==> config.mk <==
export PLATFORM = ihp-sg13g2
export DESIGN_NAME = sd_spi_host
export DESIGN_NICKNAME = d
export VERILOG_FILES = /design/src/rtl/sd_spi_host.sv
export SDC_FILE = /design/constraint.sdc
export NUM_CORES = 1
export LEC_CHECK = 0
export ABC_CLOCK_PERIOD_IN_PS = 3670
export BUFFER_PORTS_ARGS = -buffer_cell sg13g2_buf_2
export CAP_MARGIN = 20
export CORE_MARGIN = 20
export CORE_UTILIZATION = 38
export CTS_CLUSTER_DIAMETER = 100
export DETAILED_ROUTE_END_ITERATION = 6
export SLEW_MARGIN = 5
export SYNTH_ARGS = -nofsm -noshare
export SYNTH_HDL_FRONTEND = slang
export SYNTH_SLANG_ARGS = --single-unit
==> constraint.sdc <==
create_clock -name clk_50 -period 3.67 [get_ports clk_50]
set_input_delay 1.101 -clock clk_50 [delete_from_list [all_inputs] [get_ports clk_50]]
set_output_delay 1.101 -clock clk_50 [all_outputs]
set_load 0.05 [all_outputs]
==> src/rtl/sd_spi_host.sv <==
// SPI-mode SD card command host: sends a 6-byte command, collects R1 and an optional
// R3/R7 tail, and can read one 512-byte data block, all over a mode-0 SPI link.
module sd_spi_host #(
    parameter int CLK_DIV = 2,
    parameter int NCR_MAX = 8,
    parameter int TOK_MAX = 1024
) (
    input  logic        clk_50,
    input  logic        reset_n,
    input  logic        cmd_start,
    input  logic [5:0]  cmd_idx,
    input  logic [31:0] cmd_arg,
    input  logic [6:0]  cmd_crc,
    input  logic        resp_ext_en,
    input  logic        rd_block,
    output logic        busy,
    output logic        done,
    output logic        timeout,
    output logic [7:0]  resp_r1,
    output logic [31:0] resp_ext,
    output logic [7:0]  rd_data,
    output logic        rd_valid,
    output logic        spi_sck,
    output logic        spi_mosi,
    input  logic        spi_miso,
    output logic        spi_cs_n
);

    typedef enum logic [3:0] {
        IDLE, PRE, CMD, R1, EXT, TOK, DATA, CRC, POST, DONE
    } state_t;

    localparam logic [7:0]  DIV_LAST = 8'(CLK_DIV - 1);
    localparam logic [15:0] NCR_LAST = 16'(NCR_MAX - 1);
    localparam logic [15:0] TOK_LAST = 16'(TOK_MAX - 1);

    state_t      state_q;
    logic [7:0]  divCnt_q;
    logic [3:0]  halfCnt_q;
    logic [9:0]  cnt_q;
    logic [15:0] pollCnt_q;
    logic [5:0]  idx_q;
    logic [31:0] arg_q;
    logic [6:0]  crc_q;
    logic        extEn_q;
    logic        rdBlk_q;
    logic [7:0]  txShift_q;
    logic [7:0]  rxShift_q;
    logic        csN_q;
    logic        sck_q;
    logic        mosi_q;
    logic        busy_q;
    logic        done_q;
    logic        timeout_q;
    logic [7:0]  respR1_q;
    logic [31:0] respExt_q;
    logic [7:0]  rdData_q;
    logic        rdValid_q;

    logic [7:0]  rxByte_d;
    logic [7:0]  cmdByte_d;

    assign rxByte_d = {rxShift_q[6:0], spi_miso};

    // Command byte that follows the one whose index is in cnt_q
    always_comb begin
        cmdByte_d = 8'hFF;
        case (cnt_q[2:0])
            3'd0:    cmdByte_d = arg_q[31:24];
            3'd1:    cmdByte_d = arg_q[23:16];
            3'd2:    cmdByte_d = arg_q[15:8];
            3'd3:    cmdByte_d = arg_q[7:0];
            3'd4:    cmdByte_d = {crc_q, 1'b1};
            default: cmdByte_d = 8'hFF;
        endcase
    end

    always_ff @(posedge clk_50 or negedge reset_n) begin
        if (!reset_n) begin
            state_q   <= IDLE;
            divCnt_q  <= '0;
            halfCnt_q <= '0;
            cnt_q     <= '0;
            pollCnt_q <= '0;
            idx_q     <= '0;
            arg_q     <= '0;
            crc_q     <= '0;
            extEn_q   <= 1'b0;
            rdBlk_q   <= 1'b0;
            txShift_q <= 8'hFF;
            rxShift_q <= 8'hFF;
            csN_q     <= 1'b1;
            sck_q     <= 1'b0;
            mosi_q    <= 1'b1;
            busy_q    <= 1'b0;
            done_q    <= 1'b0;
            timeout_q <= 1'b0;
            respR1_q  <= 8'hFF;
            respExt_q <= '0;
            rdData_q  <= '0;
            rdValid_q <= 1'b0;
        end else begin
            done_q    <= 1'b0;
            rdValid_q <= 1'b0;
            case (state_q)
                IDLE: begin
                    csN_q  <= 1'b1;
                    sck_q  <= 1'b0;
                    mosi_q <= 1'b1;
                    if (cmd_start) begin
                        idx_q     <= cmd_idx;
                        arg_q     <= cmd_arg;
                        crc_q     <= cmd_crc;
                        extEn_q   <= resp_ext_en;
                        rdBlk_q   <= rd_block;
                        busy_q    <= 1'b1;
                        timeout_q <= 1'b0;
                        respR1_q  <= 8'hFF;
                        respExt_q <= '0;
                        txShift_q <= 8'hFF;
                        divCnt_q  <= '0;
                        halfCnt_q <= '0;
                        state_q   <= PRE;
                    end
                end
                DONE: state_q <= IDLE;
                default: begin
                    // Even half-periods end with a rising SCK (sample), odd ones with a falling SCK (shift)
                    if (divCnt_q == DIV_LAST) begin
                        divCnt_q  <= '0;
                        halfCnt_q <= halfCnt_q + 4'd1;
                        if (!halfCnt_q[0]) begin
                            sck_q     <= 1'b1;
                            rxShift_q <= rxByte_d;
                            if (state_q == DATA && halfCnt_q == 4'd14) begin
                                rdData_q  <= rxByte_d;
                                rdValid_q <= 1'b1;
                            end
                        end else begin
                            sck_q <= 1'b0;
                            if (halfCnt_q != 4'd15) begin
                                txShift_q <= {txShift_q[6:0], 1'b1};
                                mosi_q    <= txShift_q[6];
                            end else begin
                                txShift_q <= 8'hFF;
                                mosi_q    <= 1'b1;
                                case (state_q)
                                    PRE: begin
                                        state_q   <= CMD;
                                        csN_q     <= 1'b0;
                                        cnt_q     <= '0;
                                        txShift_q <= {2'b01, idx_q};
                                        mosi_q    <= 1'b0;
                                    end
                                    CMD: begin
                                        if (cnt_q == 10'd5) begin
                                            state_q   <= R1;
                                            pollCnt_q <= '0;
                                        end else begin
                                            cnt_q     <= cnt_q + 10'd1;
                                            txShift_q <= cmdByte_d;
                                            mosi_q    <= cmdByte_d[7];
                                        end
                                    end
                                    R1: begin
                                        if (!rxShift_q[7]) begin
                                            respR1_q  <= rxShift_q;
                                            pollCnt_q <= '0;
                                            cnt_q     <= '0;
                                            if (extEn_q) begin
                                                state_q <= EXT;
                                            end else if (rdBlk_q && rxShift_q == 8'h00) begin
                                                state_q <= TOK;
                                            end else begin
                                                state_q <= POST;
                                                csN_q   <= 1'b1;
                                            end
                                        end else if (pollCnt_q == NCR_LAST) begin
                                            respR1_q  <= rxShift_q;
                                            timeout_q <= 1'b1;
                                            state_q   <= POST;
                                            csN_q     <= 1'b1;
                                        end else begin
                                            pollCnt_q <= pollCnt_q + 16'd1;
                                        end
                                    end
                                    EXT: begin
                                        respExt_q <= {respExt_q[23:0], rxShift_q};
                                        if (cnt_q == 10'd3) begin
                                            if (rdBlk_q && respR1_q == 8'h00) begin
                                                state_q <= TOK;
                                            end else begin
                                                state_q <= POST;
                                                csN_q   <= 1'b1;
                                            end
                                        end else begin
                                            cnt_q <= cnt_q + 10'd1;
                                        end
                                    end
                                    TOK: begin
                                        if (rxShift_q == 8'hFE) begin
                                            state_q <= DATA;
                                            cnt_q   <= '0;
                                        end else if (pollCnt_q == TOK_LAST) begin
                                            timeout_q <= 1'b1;
                                            state_q   <= POST;
                                            csN_q     <= 1'b1;
                                        end else begin
                                            pollCnt_q <= pollCnt_q + 16'd1;
                                        end
                                    end
                                    DATA: begin
                                        if (cnt_q == 10'd511) begin
                                            state_q <= CRC;
                                            cnt_q   <= '0;
                                        end else begin
                                            cnt_q <= cnt_q + 10'd1;
                                        end
                                    end
                                    CRC: begin
                                        if (cnt_q == 10'd1) begin
                                            state_q <= POST;
                                            csN_q   <= 1'b1;
                                        end else begin
                                            cnt_q <= cnt_q + 10'd1;
                                        end
                                    end
                                    POST: begin
                                        state_q <= DONE;
                                        done_q  <= 1'b1;
                                        busy_q  <= 1'b0;
                                    end
                                    default: state_q <= IDLE;
                                endcase
                            end
                        end
                    end else begin
                        divCnt_q <= divCnt_q + 8'd1;
                    end
                end
            endcase
        end
    end

    assign busy     = busy_q;
    assign done     = done_q;
    assign timeout  = timeout_q;
    assign resp_r1  = respR1_q;
    assign resp_ext = respExt_q;
    assign rd_data  = rdData_q;
    assign rd_valid = rdValid_q;
    assign spi_sck  = sck_q;
    assign spi_mosi = mosi_q;
    assign spi_cs_n = csN_q;

endmodule

# [Word-level counts from Yosys, hierarchy flattened]
# Cells that the tools add are included.
[op_classes] add_sub_neg=4 eq_ne=52 n_mux=102 n_bitwise=4 n_reduce_logical=35
[ops] op="$mux W32" count=5
[ops] op="$mux W16" count=5
[ops] op="$mux W8" count=9
[ops] op="$pmux W10 S7" count=1
[ops] op="$mux W4" count=17
[ops] op="$pmux W32 S2" count=1
[ops] op="$mux W10" count=6
[ops] op="$pmux W16 S3" count=1
[ops] op="$pmux W8 S5" count=1
[ops] op="$mux W1" count=37
[ops] op="$pmux W4 S8" count=1
[ops] op="$pmux W8 S2" count=2
[ops] op="$reduce_and A10 Y1" count=3
[ops] op="$mux W7" count=4
[ops] op="$ne A4 B4 Y1 const B" count=7
[ops] op="$pmux W7 S2" count=2
[ops] op="$ne A3 B3 Y1 const B" count=8
[ops] op="$ne A2 B2 Y1 const B" count=9
[ops] op="$add A16 B1 Y16 const B" count=1
[ops] op="$eq A16 B10 Y1 const B" count=1
[ops] op="$eq A16 B3 Y1 const B" count=1
[ops] op="$eq A4 B3 Y1 const B" count=4
[ops] op="$logic_not A8 Y1" count=2
[ops] op="$pmux W4 S2" count=2
[ops] op="37 further kinds" count=67
[word_totals] ff_bits=159 inputBits=51 output_inout_bits=55 word_cells=219

# [Logic depth before layout (Yosys ltp)]
# Gate-level depths: netlist of run 1.
[logic_depth] depth_word=10 mapped_depth=11 mapped_depth_nobuf=6

# [Least setup slack after synthesis of run 1]
# No wires, ideal clock.
[synth_path] kind="input to register" startpoint="in cmd_start" endpoint="reg idx_q[0]" setup_time_ps=122 arrival_time_ps=1742 setup_slack_ps=1807 cell_stages=5 cell_sequence="and2_1 buf_2 buf_2 buf_2 mux2_1"
[synth_via] elab_chain_cells=1
[synth_rtl] item="start: declaration" line="10" rtl="input logic cmd_start,"
[synth_rtl] item="$reduce_and A2 Y1 (no line)"
[synth_rtl] item="end signal: assignment" line="111" rtl="idx_q <= cmd_idx;"
[synth_rtl] item="end: declaration" line="42" rtl="logic [5:0] idx_q;"
# No other way between the ends.
# A chain may end at the register's enable or synchronous reset.

# [Final worst setup path of run 1]
[layout_path] startpoint="reg state_q[0]" endpoint="reg pollCnt_q[9]"
[layout_via] elab_chain_cells=4 elab_cells_between_ends=14 cone_classes="8 x eq/ne; 1 x mux; 1 x bitwise; 4 x reduce/logical"
[layout_rtl] item="start: declaration" line="37" rtl="state_t state_q;"
[layout_rtl] item="start signal: assignment" line="80" rtl="state_q <= IDLE;"
[layout_rtl] item="start signal: assignment" line="123" rtl="state_q <= PRE;"
[layout_rtl] item="start signal: assignment" line="126" rtl="DONE: state_q <= IDLE;"
[layout_rtl] item="$eq A4 B4 Y1 or $logic_not A4 Y1 (tied branches)" line="105" rtl="case (state_q)"
[layout_rtl] item="$reduce_or A2 Y1 (no line)"
[layout_rtl] item="$not A1 Y1 (no line)"
[layout_rtl] item="$reduce_and A9 Y1 (no line)"
[layout_rtl] item="end signal: assignment" line="184" rtl="pollCnt_q <= pollCnt_q + 16'd1;"
[layout_rtl] item="end signal: assignment" line="209" rtl="pollCnt_q <= pollCnt_q + 16'd1;"
[layout_rtl] item="end: declaration" line="41" rtl="logic [15:0] pollCnt_q;"
# Parallel ways exist; a longest one is shown, timed or not.

==> results.md, run 1 <==
Die:
- The die boundary width is 238.4 um.
- The number of top-level pins is 106.
- The number of placement rows is 51.
- The die covers 0.05683 sq mm.
- The total core area is 0.03812 sq mm.
- In this run the vertical extent of the chip is 238.4 um.
- During tapcell insertion the tool placed 0 well taps.
- For this configuration, the core starts out at a cell density of 0.3923.

Critical path:
- The beginning of the worst register-to-register path is state_q[0].
- At the worst endpoint, the required time is 3.92 ns.
- The endpoint of the worst-slack reg-to-reg timing path is pollCnt_q[9].
- The flop-to-flop setup slack is 1.61 ns.
- The element type at the critical path end is a flip-flop.
- The most numerous cell type found on the critical path is sg13g2_buf_1.
- The critical path crosses 10 cells after its start point.
- The signal on the critical path passes through buf_1 -> nand2b_1 -> nor3_1 -> o21ai_1 -> nand4_1 -> buf_1 -> buf_1 -> buf_1 -> or3_1 -> a21o_1.
- The arrival time at the worst endpoint is 2.31 ns.
- The maximum fanout along the worst path is 8.
- The slowest stage of the critical path is the sg13g2_nor3_1 cell.
- The combined buffer and inverter count along the critical path is 4.
- The peak per-stage delay on the critical path is 0.32 ns.
- Broken down by cell family, the worst path's largest delay share belongs to simple AND/OR/NAND/NOR gates.
- The cell count of the worst reg-to-reg path is 10.
- The type of the setup path with the least slack is flip-flop to flip-flop.
- STA classifies the critical path startpoint as a flip-flop.

Final layout:
- Of the cells placed in the final design, the portion with a size suffix greater than 1 is 0.1586.
- The number of antenna diodes in the final layout is 0.
- Compared with the post-synthesis result, the final layout area differs by 15.73%.
- After the last flow step, the layout net total stands at 1086.

Synth:
- The largest total area in the synthesized netlist belongs to sg13g2_dfrbpq_1.
- The average cell area after synthesis is 17.05 sq um.
- The leading cell type by number of instances after synthesis is sg13g2_dfrbpq_1.
- The portion of synthesized cell area occupied by the leading cell type is 0.5209.
- The post-synth net total is 928.
- For this run, the leading register cell type out of synthesis is sg13g2_dfrbpq_1.
- After synthesis, the cell types taking the most area are sg13g2_dfrbpq_1 52%, sg13g2_mux2_1 9.0%, sg13g2_o21ai_1 6.8%, sg13g2_nand2_1 2.9%, sg13g2_a22oi_1 2.8%.
- The synthesis-stage register bit count is 159.
- Synthesis produced a netlist whose cell count is 877.
- By count the netlist is led by 159 x sg13g2_dfrbpq_1, 112 x sg13g2_o21ai_1, 74 x sg13g2_mux2_1.
- The synthesized netlist occupies a cell area of 0.01496 sq mm.
- The synthesized netlist contains 33 unique library cells.
- The total number of yosys warnings is 1.
- For this run, the register share of the synthesized area comes to 0.5209.

STA:
- The post-route clock period utilization is 0.5617.
- For the finished layout, the period the worst path requires is 2.061 ns.
- Hold is met by 0.2849 ns.
- The slack of the critical path is 1.609 ns.
- For the final routed database, the setup TNS stands at 0 ns.
- Setup repair after global routing left no endpoint under its margin.
- The count of endpoints failing hold in the final timing report is 0.
- Headroom to the max-slew limit came out at 0.8019.
- Setup violations remaining at the end of the flow were counted as 0.
- The total count of max-transition violations in the final report was 0.
- The max-fanout violation count is 1.
- The timing-limited maximum frequency is 0.4851 GHz.
- For the pin with the worst max-slew slack, the measured transition is 0.4966 ns.
- The setup skew after layout is 0.01037 ns.

Clock tree:
- The clock transition at the register clock pins on the worst setup and hold paths after CTS is 0.03 ns.
- The H-tree level count is 5.
- The number of instances resized during post-cts repair is 0.
- The CTS tree is built.
- Counting the buffers created by CTS gives 49.
- Counting along the longest clock path gives a buffer depth of 3.
- For this design, the CTS-stage hold fixing added 0 buffers.
- The total clock sinks is 159.
- The clock network latency to the later pin of the worst-skew pair is 0.37 ns.
- The root buffer cell chosen for the clock tree is sg13g2_buf_8.
- Once the clock tree was built, the setup fixing pass inserted 0 buffers.

Status:
- The final reports fail on max-fanout violations.
- The run finished, with violations left.

Min path:
- The path with the worst hold slack has its endpoint at rd_data[3].
- The kind of path behind the tightest hold check is flip-flop to flip-flop.
- The worst hold path passes through 2 cells.
- The hold path startpoint is rd_data[3].

Pwr:
- The worst supply voltage drop on vdd is 9.089 mV.
- The total power divided by cell area is 363.9 mW/mm^2.
- The leakage power of the design is 1408 nW.
- The total design power is 6.298 mW.

Placed design:
- The worst setup timing slack at the placement stage is 1.302 ns.
- Routability-driven placement finished with a final weighted congestion of 0.5701.
- The port buffer count is 105.
- After legalization and detailed placement, the total HPWL measured 22.48 mm.

Routing:
- The total iterations of the first detailed-routing run is 4.
- Dividing the detail-routed wire length by the instance count gives 28.62 um.
- The residual DRC count is 0.
- Once detail routing completed, the nets flagged for antenna violations numbered 0.
- The total wire length after detailed routing is 29.59 mm.
- The final route contains 6738 vias.
- The starting DRC count in detailed routing is 313.
- Using the TritonRoute via totals, the vias-per-cell ratio works out to 6.516.

Global route:
- The overall fraction of global-route tracks in use is 0.06871.
- Summed over all layers, the global routing overflow is 0.
- The initial antenna violation count is 0.
- Entering global routing, the biggest net connects 17 pins.
- The first global-routing pass estimated 46.53 mm of wire.
- The via count of the first global-routing pass is 6938.

Flow run:
- The number of maximum-capacitance violations is 0.
-- layer usage --
metal   routed length, um  part of all wire  up-vias  GRT usage
Metal1                  -                 -     3487          -
Metal2              14090              0.48     3106     0.1563
Metal3              14680              0.50      143     0.1211
Metal4                819             0.028        2  0.0009124
Metal5                 11           0.00037        -          0
-- how the worst max path moves through the flow --
stage	startpoint	endpoint	slack, ns
floorplan	cmd_start	idx_q[0]	1.81
global placement	cmd_start	arg_q[15]	1.33
detailed placement	cmd_start	resp_ext[26]	1.30
CTS	state_q[0]	pollCnt_q[9]	1.61
global route	state_q[0]	pollCnt_q[9]	1.38
finish	state_q[0]	pollCnt_q[9]	1.61
-- sequential cells by signal (all words and copies together), names as in the netlist --
name,flops
arg_q,32
busy,1
cnt_q,10
crc_q,7
divCnt_q,8
done,1
extEn_q,1
halfCnt_q,4
idx_q,6
pollCnt_q,16
rdBlk_q,1
rd_data,8
rd_valid,1
resp_ext,32
resp_r1,8
rxShift_q,8
spi_cs_n,1
spi_mosi,1
spi_sck,1
state_q,4
timeout,1
txShift_q,7
-- tightest hold or removal path: cells and delay by family (launching register included) --
family          cells  cell delay (ns)
simple gates        1             0.04
compound gates      1             0.04
flops               1             0.17
-- cell families (layout without fill, tap and decap cells) --
family	count (synthesis)	after routing	share of synthesized area
AO/OA/AOI/OAI	201	201	0.1326
XOR/XNOR	4	4	0.003882
buffers and inverters	146	303	0.07146
flip-flops	159	159	0.5209
multiplexers	75	75	0.09233
AND/OR/NAND/NOR	292	292	0.1788
-- area by class of cell --
type / count / area [sq um]
Sequential cell: 159 / 7789
Clock inverter: 1 / 5.443
Fill cell: 2236 / 20810
Timing Repair Buffer: 187 / 1553
Inverter: 66 / 359.3
Multi-Input combinational cell: 572 / 6098
Clock buffer: 49 / 1504
-- report_power, final --
| part | switching, mW | internal [mW] |
|---|---|---|
| logic | 0.696 | 0.574 |
| registers | 0.214 | 2.95 |
| clock network | 0.571 | 1.29 |
| total | 1.48 | 4.82 |
-- cells in the final DEF, fill, tap and decap left out --
| cell type | instances |
|---|---|
| sg13g2_a21oi_2 | 2 |
| sg13g2_a221oi_1 | 7 |
| sg13g2_mux2_1 | 74 |
| sg13g2_buf_16 | 16 |
| sg13g2_nor2_1 | 54 |
| sg13g2_or2_1 | 12 |
| sg13g2_inv_1 | 67 |
| sg13g2_and4_1 | 5 |
| sg13g2_and3_1 | 8 |
| sg13g2_a22oi_1 | 38 |
| sg13g2_and2_1 | 23 |
| sg13g2_nand3_1 | 26 |
| sg13g2_nand4_1 | 21 |
| sg13g2_nor4_2 | 3 |
| sg13g2_dfrbpq_1 | 159 |
| sg13g2_buf_8 | 33 |
| sg13g2_xnor2_1 | 4 |
| sg13g2_o21ai_1 | 112 |
| sg13g2_nor4_1 | 11 |
| sg13g2_nand3b_1 | 7 |
| sg13g2_nand2_1 | 60 |
| sg13g2_nor3_2 | 1 |
| sg13g2_buf_2 | 108 |
| sg13g2_nor3_1 | 25 |
| sg13g2_mux4_1 | 1 |
| sg13g2_nor2b_1 | 7 |
| sg13g2_nor2_2 | 1 |
| sg13g2_a21o_1 | 12 |
| sg13g2_or3_1 | 8 |
| sg13g2_nand2b_1 | 17 |
| sg13g2_buf_1 | 79 |
| sg13g2_a21oi_1 | 30 |
| sg13g2_or4_1 | 3 |
-- per-stage QoR --
stage | utilization | std cells | area, sq um
floorplan | - | 877 | 14960
global placement | 0.4144 | 984 | 15800
detailed placement | 0.4144 | 984 | 15800
CTS | 0.4540 | 1034 | 17310
global route | 0.4540 | 1034 | 17310
finish | 0.4540 | 1034 | 17310
No activity file was read; power rests on OpenSTA's default activity.
==> inputs of run 2 (changes only) <==
--- a/config.mk
+++ b/config.mk
@@ -5,7 +5,8 @@
 export SDC_FILE = /design/constraint.sdc
 export NUM_CORES = 1
 export LEC_CHECK = 0
-export ABC_CLOCK_PERIOD_IN_PS = 3670
+export ABC_AREA = 1
+export ABC_CLOCK_PERIOD_IN_PS = 1700
 export BUFFER_PORTS_ARGS = -buffer_cell sg13g2_buf_2
 export CAP_MARGIN = 20
 export CORE_MARGIN = 20
==> constraint.sdc (replaced) <==
create_clock -name clk_50 -period 1.7 [get_ports clk_50]
set_input_delay 0.51 -clock clk_50 [delete_from_list [all_inputs] [get_ports clk_50]]
set_output_delay 0.51 -clock clk_50 [all_outputs]
set_load 0.05 [all_outputs]
==> results.md, run 2 <==
Clock tree:
- The number of buffers created by CTS is 49.
- Clock latency on the worst-skew pair, taken at its later pin, is 0.38 ns.
- The hold buffer count at CTS is 0.
- The cell sitting at the root of the clock tree is a sg13g2_buf_8.
- The total clock sinks is 159.
- TritonCTS built the clock tree.
- The H-tree level count is 5.
- No sink is reached through more buffers than the 3 on the longest clock path.
- The clock transition at the register clock pins on the worst setup and hold paths after CTS is 0.03 ns.

Final layout:
- The library cell used most frequently in the layout, excluding fill and tap cells, is sg13g2_dfrbpq_1.
- In the final layout, flip-flops and latches occupy 0.007791 sq mm.
- The final antenna diode count is 0.
- Compared with the post-synthesis result, the final layout area differs by 19.34%.
- The final-stage net count is 1112.
- The final non-filler cell area is 0.01694 sq mm.
- The multi-input combinational cells in the finished layout cover a total of 0.005242 sq mm.
- The share of cells above drive strength 1 is 0.2094.
- Leaving out fill and tap cells, the most frequent cells in the layout are 158 x sg13g2_dfrbpq_1, 126 x sg13g2_nand2_1, 114 x sg13g2_buf_2.
- The count of non-filler cells in the finished layout is 1060.
- The number of filler instances in the final layout is 2133.

STA:
- The worst pin sits at a relative slew slack of 0.8503.
- The count of endpoints failing hold in the final timing report was 0.
- The timing-limited maximum frequency is 0.6402 GHz.
- Setup repair after global routing left no endpoint under its margin.
- The setup skew after layout is 0.01397 ns.
- The setup TNS is 0 ns.
- The shortest clock period the worst path allows after layout is 1.562 ns.
- The post-route clock period utilization is 0.9188.
- The slew at the pin with the worst max-slew slack is 0.3754 ns.
- The max-fanout violation count is 1.
- The tightest hold path in the finished design has a slack of 0.2857 ns.
- The count of final setup violators is 0.
- The total count of max-transition violations in the final report is 0.

Pwr:
- The total design power is 13.90 mW.
- VDD sags by at most 7.806 mV.
- The leakage power of the design is 1326 nW.
- The total power divided by cell area is 820.7 mW/mm^2.

Synth:
- The most used flip-flop cell after synthesis is sg13g2_dfrbpq_1.
- The post-synth net total is 898.
- For this run, the number of Yosys warnings is 1.
- Counting flops and latches in the post-synthesis netlist gives 159.
- The average cell area after synthesis is 16.76 sq um.
- The summed instance area of the synthesized netlist is 0.01419 sq mm.
- After technology mapping, the gate count stands at 847.
- The biggest area contributor in the post-synthesis netlist is sg13g2_dfrbpq_1.
- By instance count, the leading cell after synthesis is sg13g2_dfrbpq_1.
- The proportion of synthesized chip area in sequential cells is 0.5489.
- The commonest cells after synthesis are 159 x sg13g2_dfrbpq_1, 129 x sg13g2_nand2_1, 94 x sg13g2_inv_1.
- Of the post-synthesis cell area, the dominant cell type holds 0.5489.
- The distinct cell type count of the synthesized netlist is 34.
- Sorting the synthesized cells by area gives the leading types as sg13g2_dfrbpq_1 55%, sg13g2_nand2_1 6.6%, sg13g2_mux2_1 6.4%, sg13g2_o21ai_1 5.0%, sg13g2_nor2_1 4.5%.

Critical path:
- The endpoint of the worst-slack reg-to-reg timing path is pollCnt_q[11].
- The critical path goes through nand2_1 -> nor2_1 -> nand2_2 -> nor3_2 -> nand2_2 -> nor2b_2 -> nand2_2 -> buf_8 -> nor3_1 -> nor2_1 -> nor2_1.
- The peak per-stage delay on the critical path is 0.21 ns.
- Data on the critical path is required at its endpoint by 1.95 ns.
- Along the worst path, the maximum fanout reaches 8.
- The cell depth of the worst setup path is 11.
- The flop-to-flop setup slack is 0.14 ns.
- The kind of cell with the highest combined delay on the critical path is simple AND/OR/NAND/NOR gates.
- The beginning of the worst register-to-register path is halfCnt_q[0].
- STA classifies the critical path startpoint as a flip-flop.
- The cell count of the worst reg-to-reg path is 11.
- The combined buffer and inverter count along the critical path is 1.
- The cell type of the slowest stage on the worst timing path is sg13g2_dfrbpq_1.
- STA classifies the critical path endpoint as a flip-flop.
- The type of the setup path with the least slack is flip-flop to flip-flop.
- STA puts the critical path data arrival time at 1.81 ns.

Die:
- The area of the die is 0.05441 sq mm.
- After floorplanning, the core was divided into 50 placement rows.
- The die extent in y is 233.3 um.
- The region available for standard cell placement spans 0.03647 sq mm.
- The well-tap cell count is 0.
- The initial cell density of the core is 0.3892.
- The number of top-level pins is 106.
- The die is 233.3 um wide.

Global route:
- The initial antenna violation count is 0.
- The via count of the first global-routing pass is 6520.
- The wire length of the first global-routing pass is 42.60 mm.
- The overall fraction of global-route tracks in use is 0.06676.
- Entering global routing, the biggest net connects 17 pins.
- Summed over all layers, the global routing overflow is 0.

Placed design:
- Once placement finished, the instance area stood at 0.01540 sq mm.
- The congestion estimate from routability-driven global placement came to 0.5418.
- Detailed placement ended at an HPWL of 20.81 mm.
- The total instance count after detailed placement is 1008.
- During placement, the flow inserted port buffers numbering 105.

Status:
- The final reports fail on max-fanout violations.
- The run finished, with violations left.

Routing:
- The total wire length after detailed routing is 27.12 mm.
- The total number of vias is 6151.
- After detailed routing, the number of remaining DRC violations is 0.
- The wire length per cell is 25.59 um.
- The total iterations of the first detailed-routing run is 4.
- Dividing the detail-routed via count by the number of cells gives 5.803.
- For this block, the initial DRC count from the detailed router was 247.
- Once detail routing completed, the nets flagged for antenna violations numbered 0.

Flow run:
- The number of maximum-capacitance violations is 0.

Min path:
- Along the worst hold path, the cell count comes to 2.
- The hold path startpoint is rd_data[1].
- The destination of the worst hold path is rd_data[1].
- The worst hold path belongs to the class flip-flop to flip-flop.
==> run 2: cell types whose count changed after synthesis, moves of 12 or more <==
cell / previous run / this run
sg13g2_nand2b_1: 17 / 5
sg13g2_buf_1: 50 / 6
sg13g2_and2_1: 23 / 3
sg13g2_o21ai_1: 112 / 78
sg13g2_a22oi_1: 38 / 23
sg13g2_mux2_1: 74 / 50
sg13g2_nand2_1: 60 / 129
sg13g2_inv_1: 66 / 94
sg13g2_nand3_1: 26 / 38
sg13g2_nor2_2: 1 / 15
sg13g2_nor2_1: 54 / 88
==> run 2: routing by layer <==
layer,part of all wire,track usage,routed length [um],up-vias
Metal5,0.00026,0,7,-
Metal4,0.020,0.0005621,542,2
Metal2,0.50,0.1553,13670,2720
Metal1,-,-,-,3348
Metal3,0.48,0.1153,12910,81
==> run 2: what timing repair did <==
item / CTS / global route
setup endpoints to repair: 0 / 46
resized for setup: 0 / 6
setup buffers: 0 / 2
==> run 2: per-stage QoR <==
| step | setup WS, ns | util |
|---|---|---|
| 6_report | 0.1380 | 0.4644 |
| 3_5_place_dp | 0.06997 | 0.4221 |
| 2_1_floorplan | 0.2471 | - |
| 3_3_place_gp | 0.07817 | 0.4221 |
| 4_1_cts | 0.09650 | 0.4635 |
| 5_1_grt | 0.01075 | 0.4644 |
==> run 2: tightest hold or removal path: stages, from the launching register on <==
cell,delay [ns]
sg13g2_dfrbpq_1,0.17
sg13g2_nand2_1,0.04
sg13g2_o21ai_1,0.04
==> run 2: logic make-up (layout without fill, tap and decap cells) <==
logic type	after synthesis	in the layout	synth area share
multiplexers	50	50	0.06393
AND/OR/NAND/NOR	346	346	0.2025
buffers and inverters	142	355	0.08285
XOR/XNOR	3	3	0.003068
AO/OA/AOI/OAI	147	147	0.09877
flip-flops	159	159	0.5489
==> run 2: final cells by class <==
type	instances	share of cell area
clock inverters	1	0.0003214
repair buffers	202	0.1067
inverters	103	0.03471
clock buffers	49	0.08881
flip-flops and latches	159	0.4600
multi-input cells	546	0.3095
==> run 2: worst max path at each step <==
stage                       startpoint             to  slack (ns)
after global routing        state_q[3]   resp_ext[23]        0.01
after global placement       cmd_start       crc_q[4]        0.08
final                     halfCnt_q[0]  pollCnt_q[11]        0.14
after floorplan              cmd_start     resp_r1[6]        0.25
after detailed placement     cmd_start    resp_ext[9]        0.07
after CTS                 halfCnt_q[0]  pollCnt_q[11]         0.1
==> run 2: where the power goes <==
| part | internal [mW] | switching (mW) |
|---|---|---|
| Clock | 2.79 | 1.25 |
| Combinational | 1.36 | 1.71 |
| Sequential | 6.44 | 0.347 |
==> inputs of run 3 (changes only) <==
--- a/config.mk
+++ b/config.mk
@@ -5,14 +5,15 @@
 export SDC_FILE = /design/constraint.sdc
 export NUM_CORES = 1
 export LEC_CHECK = 0
-export ABC_AREA = 1
 export ABC_CLOCK_PERIOD_IN_PS = 1700
 export BUFFER_PORTS_ARGS = -buffer_cell sg13g2_buf_2
 export CAP_MARGIN = 20
 export CORE_MARGIN = 20
 export CORE_UTILIZATION = 38
+export CTS_BUF_LIST = sg13g2_buf_8
 export CTS_CLUSTER_DIAMETER = 100
 export DETAILED_ROUTE_END_ITERATION = 6
+export PLACE_DENSITY = 0.64
 export SLEW_MARGIN = 5
 export SYNTH_ARGS = -nofsm -noshare
 export SYNTH_HDL_FRONTEND = slang
==> results.md, run 3 (synthesized netlist as in run 1, its figures left out) <==
Routing:
- The total iterations of the first detailed-routing run is 5.
- The starting DRC count in detailed routing is 338.
- After detailed routing, the average wire length per cell comes to 28.04 um.
- Summing over every cut layer, the via total after detailed routing is 6893.
- The count of nets left with antenna violations after detail routing is 0.
- The residual DRC count is 0.
- For this block, the routed nets add up to 30.36 mm of wire.
- Dividing the detail-routed via count by the number of cells gives 6.365.

Die:
- The well-tap cell count is 0.
- For this configuration, the core starts out at a cell density of 0.3923.
- The die extent in y is 238.4 um.
- For this design the top-level I/O count stands at 106.
- The floorplan step defined a die boundary enclosing 0.05683 sq mm.
- From left edge to right edge, the die measures 238.4 um.
- The number of placement rows is 51.
- The total core area is 0.03812 sq mm.

Pwr:
- Dividing total power by cell area gives a power density of 743.8 mW/mm^2.
- The worst supply voltage drop on vdd is 11.44 mV.
- In this run the static leakage power is 1389 nW.
- The total design power is 13.00 mW.

Final layout:
- Leaving out fill and tap cells, the most frequent cells in the layout are 159 x sg13g2_dfrbpq_1, 131 x sg13g2_buf_2, 112 x sg13g2_o21ai_1.
- The most common cell after layout, fill and taps aside is sg13g2_dfrbpq_1.
- Compared with the post-synthesis result, the final layout area differs by 16.87%.
- The utilization after layout is 0.4585.
- The final-stage net count is 1135.
- In the final layout, the share of cells above drive strength 1 is 0.1801.
- The final antenna diode count is 0.

Critical path:
- For the worst setup path, the data required time is 1.89 ns.
- Along the worst path, the maximum fanout reaches 8.
- On the worst path, the slowest cell contributes a delay of 0.21 ns.
- The arrival time at the worst endpoint is 1.77 ns.
- The cell type of the slowest stage on the worst timing path is sg13g2_dfrbpq_1.
- The flop-to-flop setup slack is 0.13 ns.
- The kind of launch point of the worst setup path is a flip-flop.
- STA classifies the critical path endpoint as a flip-flop.
- The signal on the critical path passes through nor4_2 -> nand3_1 -> buf_1 -> nor3_1 -> nand3_1 -> buf_2 -> buf_1 -> nor4_1 -> a21o_1.
- The critical path is of the flip-flop to flip-flop type.

Status:
- The final reports fail on max-fanout violations.
- The flow ran to the end, but the final reports show violations.

STA:
- The total count of max-transition violations in the final report is 0.
- Setup repair after global routing left no endpoint under its margin.
- The shortest clock period the worst path allows after layout is 1.574 ns.
- On the final layout, the worst clock skew is 0.006429 ns.
- The slew at the pin with the worst max-slew slack is 0.4766 ns.
- The count of endpoints failing hold in the final timing report is 0.
- In the finished design, the share of the clock period the worst path needs comes to 0.9260.
- The timing-limited maximum frequency is 0.6353 GHz.
- The max-fanout violation count is 1.
- The max-slew headroom at the worst pin is 0.8099.
- The setup TNS is 0 ns.
- The count of final setup violators is 0.
- Final hold analysis gives a worst-case slack of 0.2792 ns.

Global route:
- The largest net degree at the start of global routing is 17.
- The overall fraction of global-route tracks in use is 0.07022.
- Summed over all layers, the global routing overflow is 0.
- The first global-routing pass estimated 47.48 mm of wire.
- The initial antenna violation count is 0.
- The via count of the first global-routing pass is 7146.

Clock tree:
- The H-tree was split into 5 levels.
- TritonCTS built the clock tree.
- The number of buffers created by CTS is 49.
- The total clock sinks is 159.
- The root buffer cell chosen for the clock tree is sg13g2_buf_8.
- Clock latency on the worst-skew pair, taken at its later pin, is 0.31 ns.
- The clock transition at the register clock pins on the worst setup and hold paths after CTS is 0.03 ns.
- In this run, post-CTS hold repair placed 0 buffers.
- The clock tree buffer depth is 3.

Min path:
- The path class of the tightest hold or removal check is flip-flop to flip-flop.

Placed design:
- The final weighted congestion in routability-driven placement is 0.5746.
- Detailed placement ended at an HPWL of 23.47 mm.
- The port buffer count is 105.

Flow run:
- The number of maximum-capacitance violations is 0.
run 3: cell types whose count changed in the layout (fill, tap and decap cells not counted), sizes merged, moves of 12 or more:
cell / change
nand2: -80
nor2: -48
inv: -37
buf: +34
o21ai: +34
mux2: +24
and2: +20
a22oi: +15
nand3: -12
nor4: +12
run 3: critical path, delay by kind of cell (launching register included):
family,cells,cell delay [ns]
flip-flops,1,0.21
AO/OA/AOI/OAI,1,0.10
buffers and inverters,3,0.38
AND/OR/NAND/NOR,5,0.78
run 3: repair_timing:
action	CTS	global route
gates resized for setup	0	2
setup buffers	0	1
endpoints found under the setup margin	0	11
run 3: path summary, 6_finish.rpt:
kind	startpoint	to	depth (start not counted)
min in group asynchronous	reset_n	arg_q[19]	1
max in group asynchronous	reset_n	idx_q[5]	3
worst max register to register	divCnt_q[5]	cnt_q[3]	9
worst max-delay path	divCnt_q[5]	cnt_q[3]	9
worst min register to register	rd_data[7]	rd_data[7]	2
worst min-delay path	rd_data[7]	rd_data[7]	2
run 3: cell type report:
type                       instances  area, sq um
clock buffer                      49         1156
clock inverter                     1        5.443
fill                            2292        20640
inverter                          66        359.3
multi-input combinational        572         6098
sequential                       159         7789
timing repair buffer             236         2072
run 3: metal layers:
layer / track usage / wire length, um / up-vias
Metal2: 0.1593 / 14660 / 3176
Metal5: 0 / 30 / -
Metal4: 0 / 696 / 4
Metal1: - / - / 3583
Metal3: 0.1248 / 14980 / 130
run 3: report_power, final:
group          switching, mW  internal (mW)
Sequential             0.448           6.37
Clock                   1.14           2.11
Combinational           1.58           1.36
run 3: through the flow:
step / instance area (sq um) / std cells / setup WS [ns]
after floorplan: 14960 / 877 / 0.2504
after global placement: 16310 / 1032 / 0.1136
after detailed placement: 16310 / 1032 / 0.1115
after CTS: 17470 / 1082 / 0.09870
after global routing: 17480 / 1083 / 0.009599
final: 17480 / 1083 / 0.1259
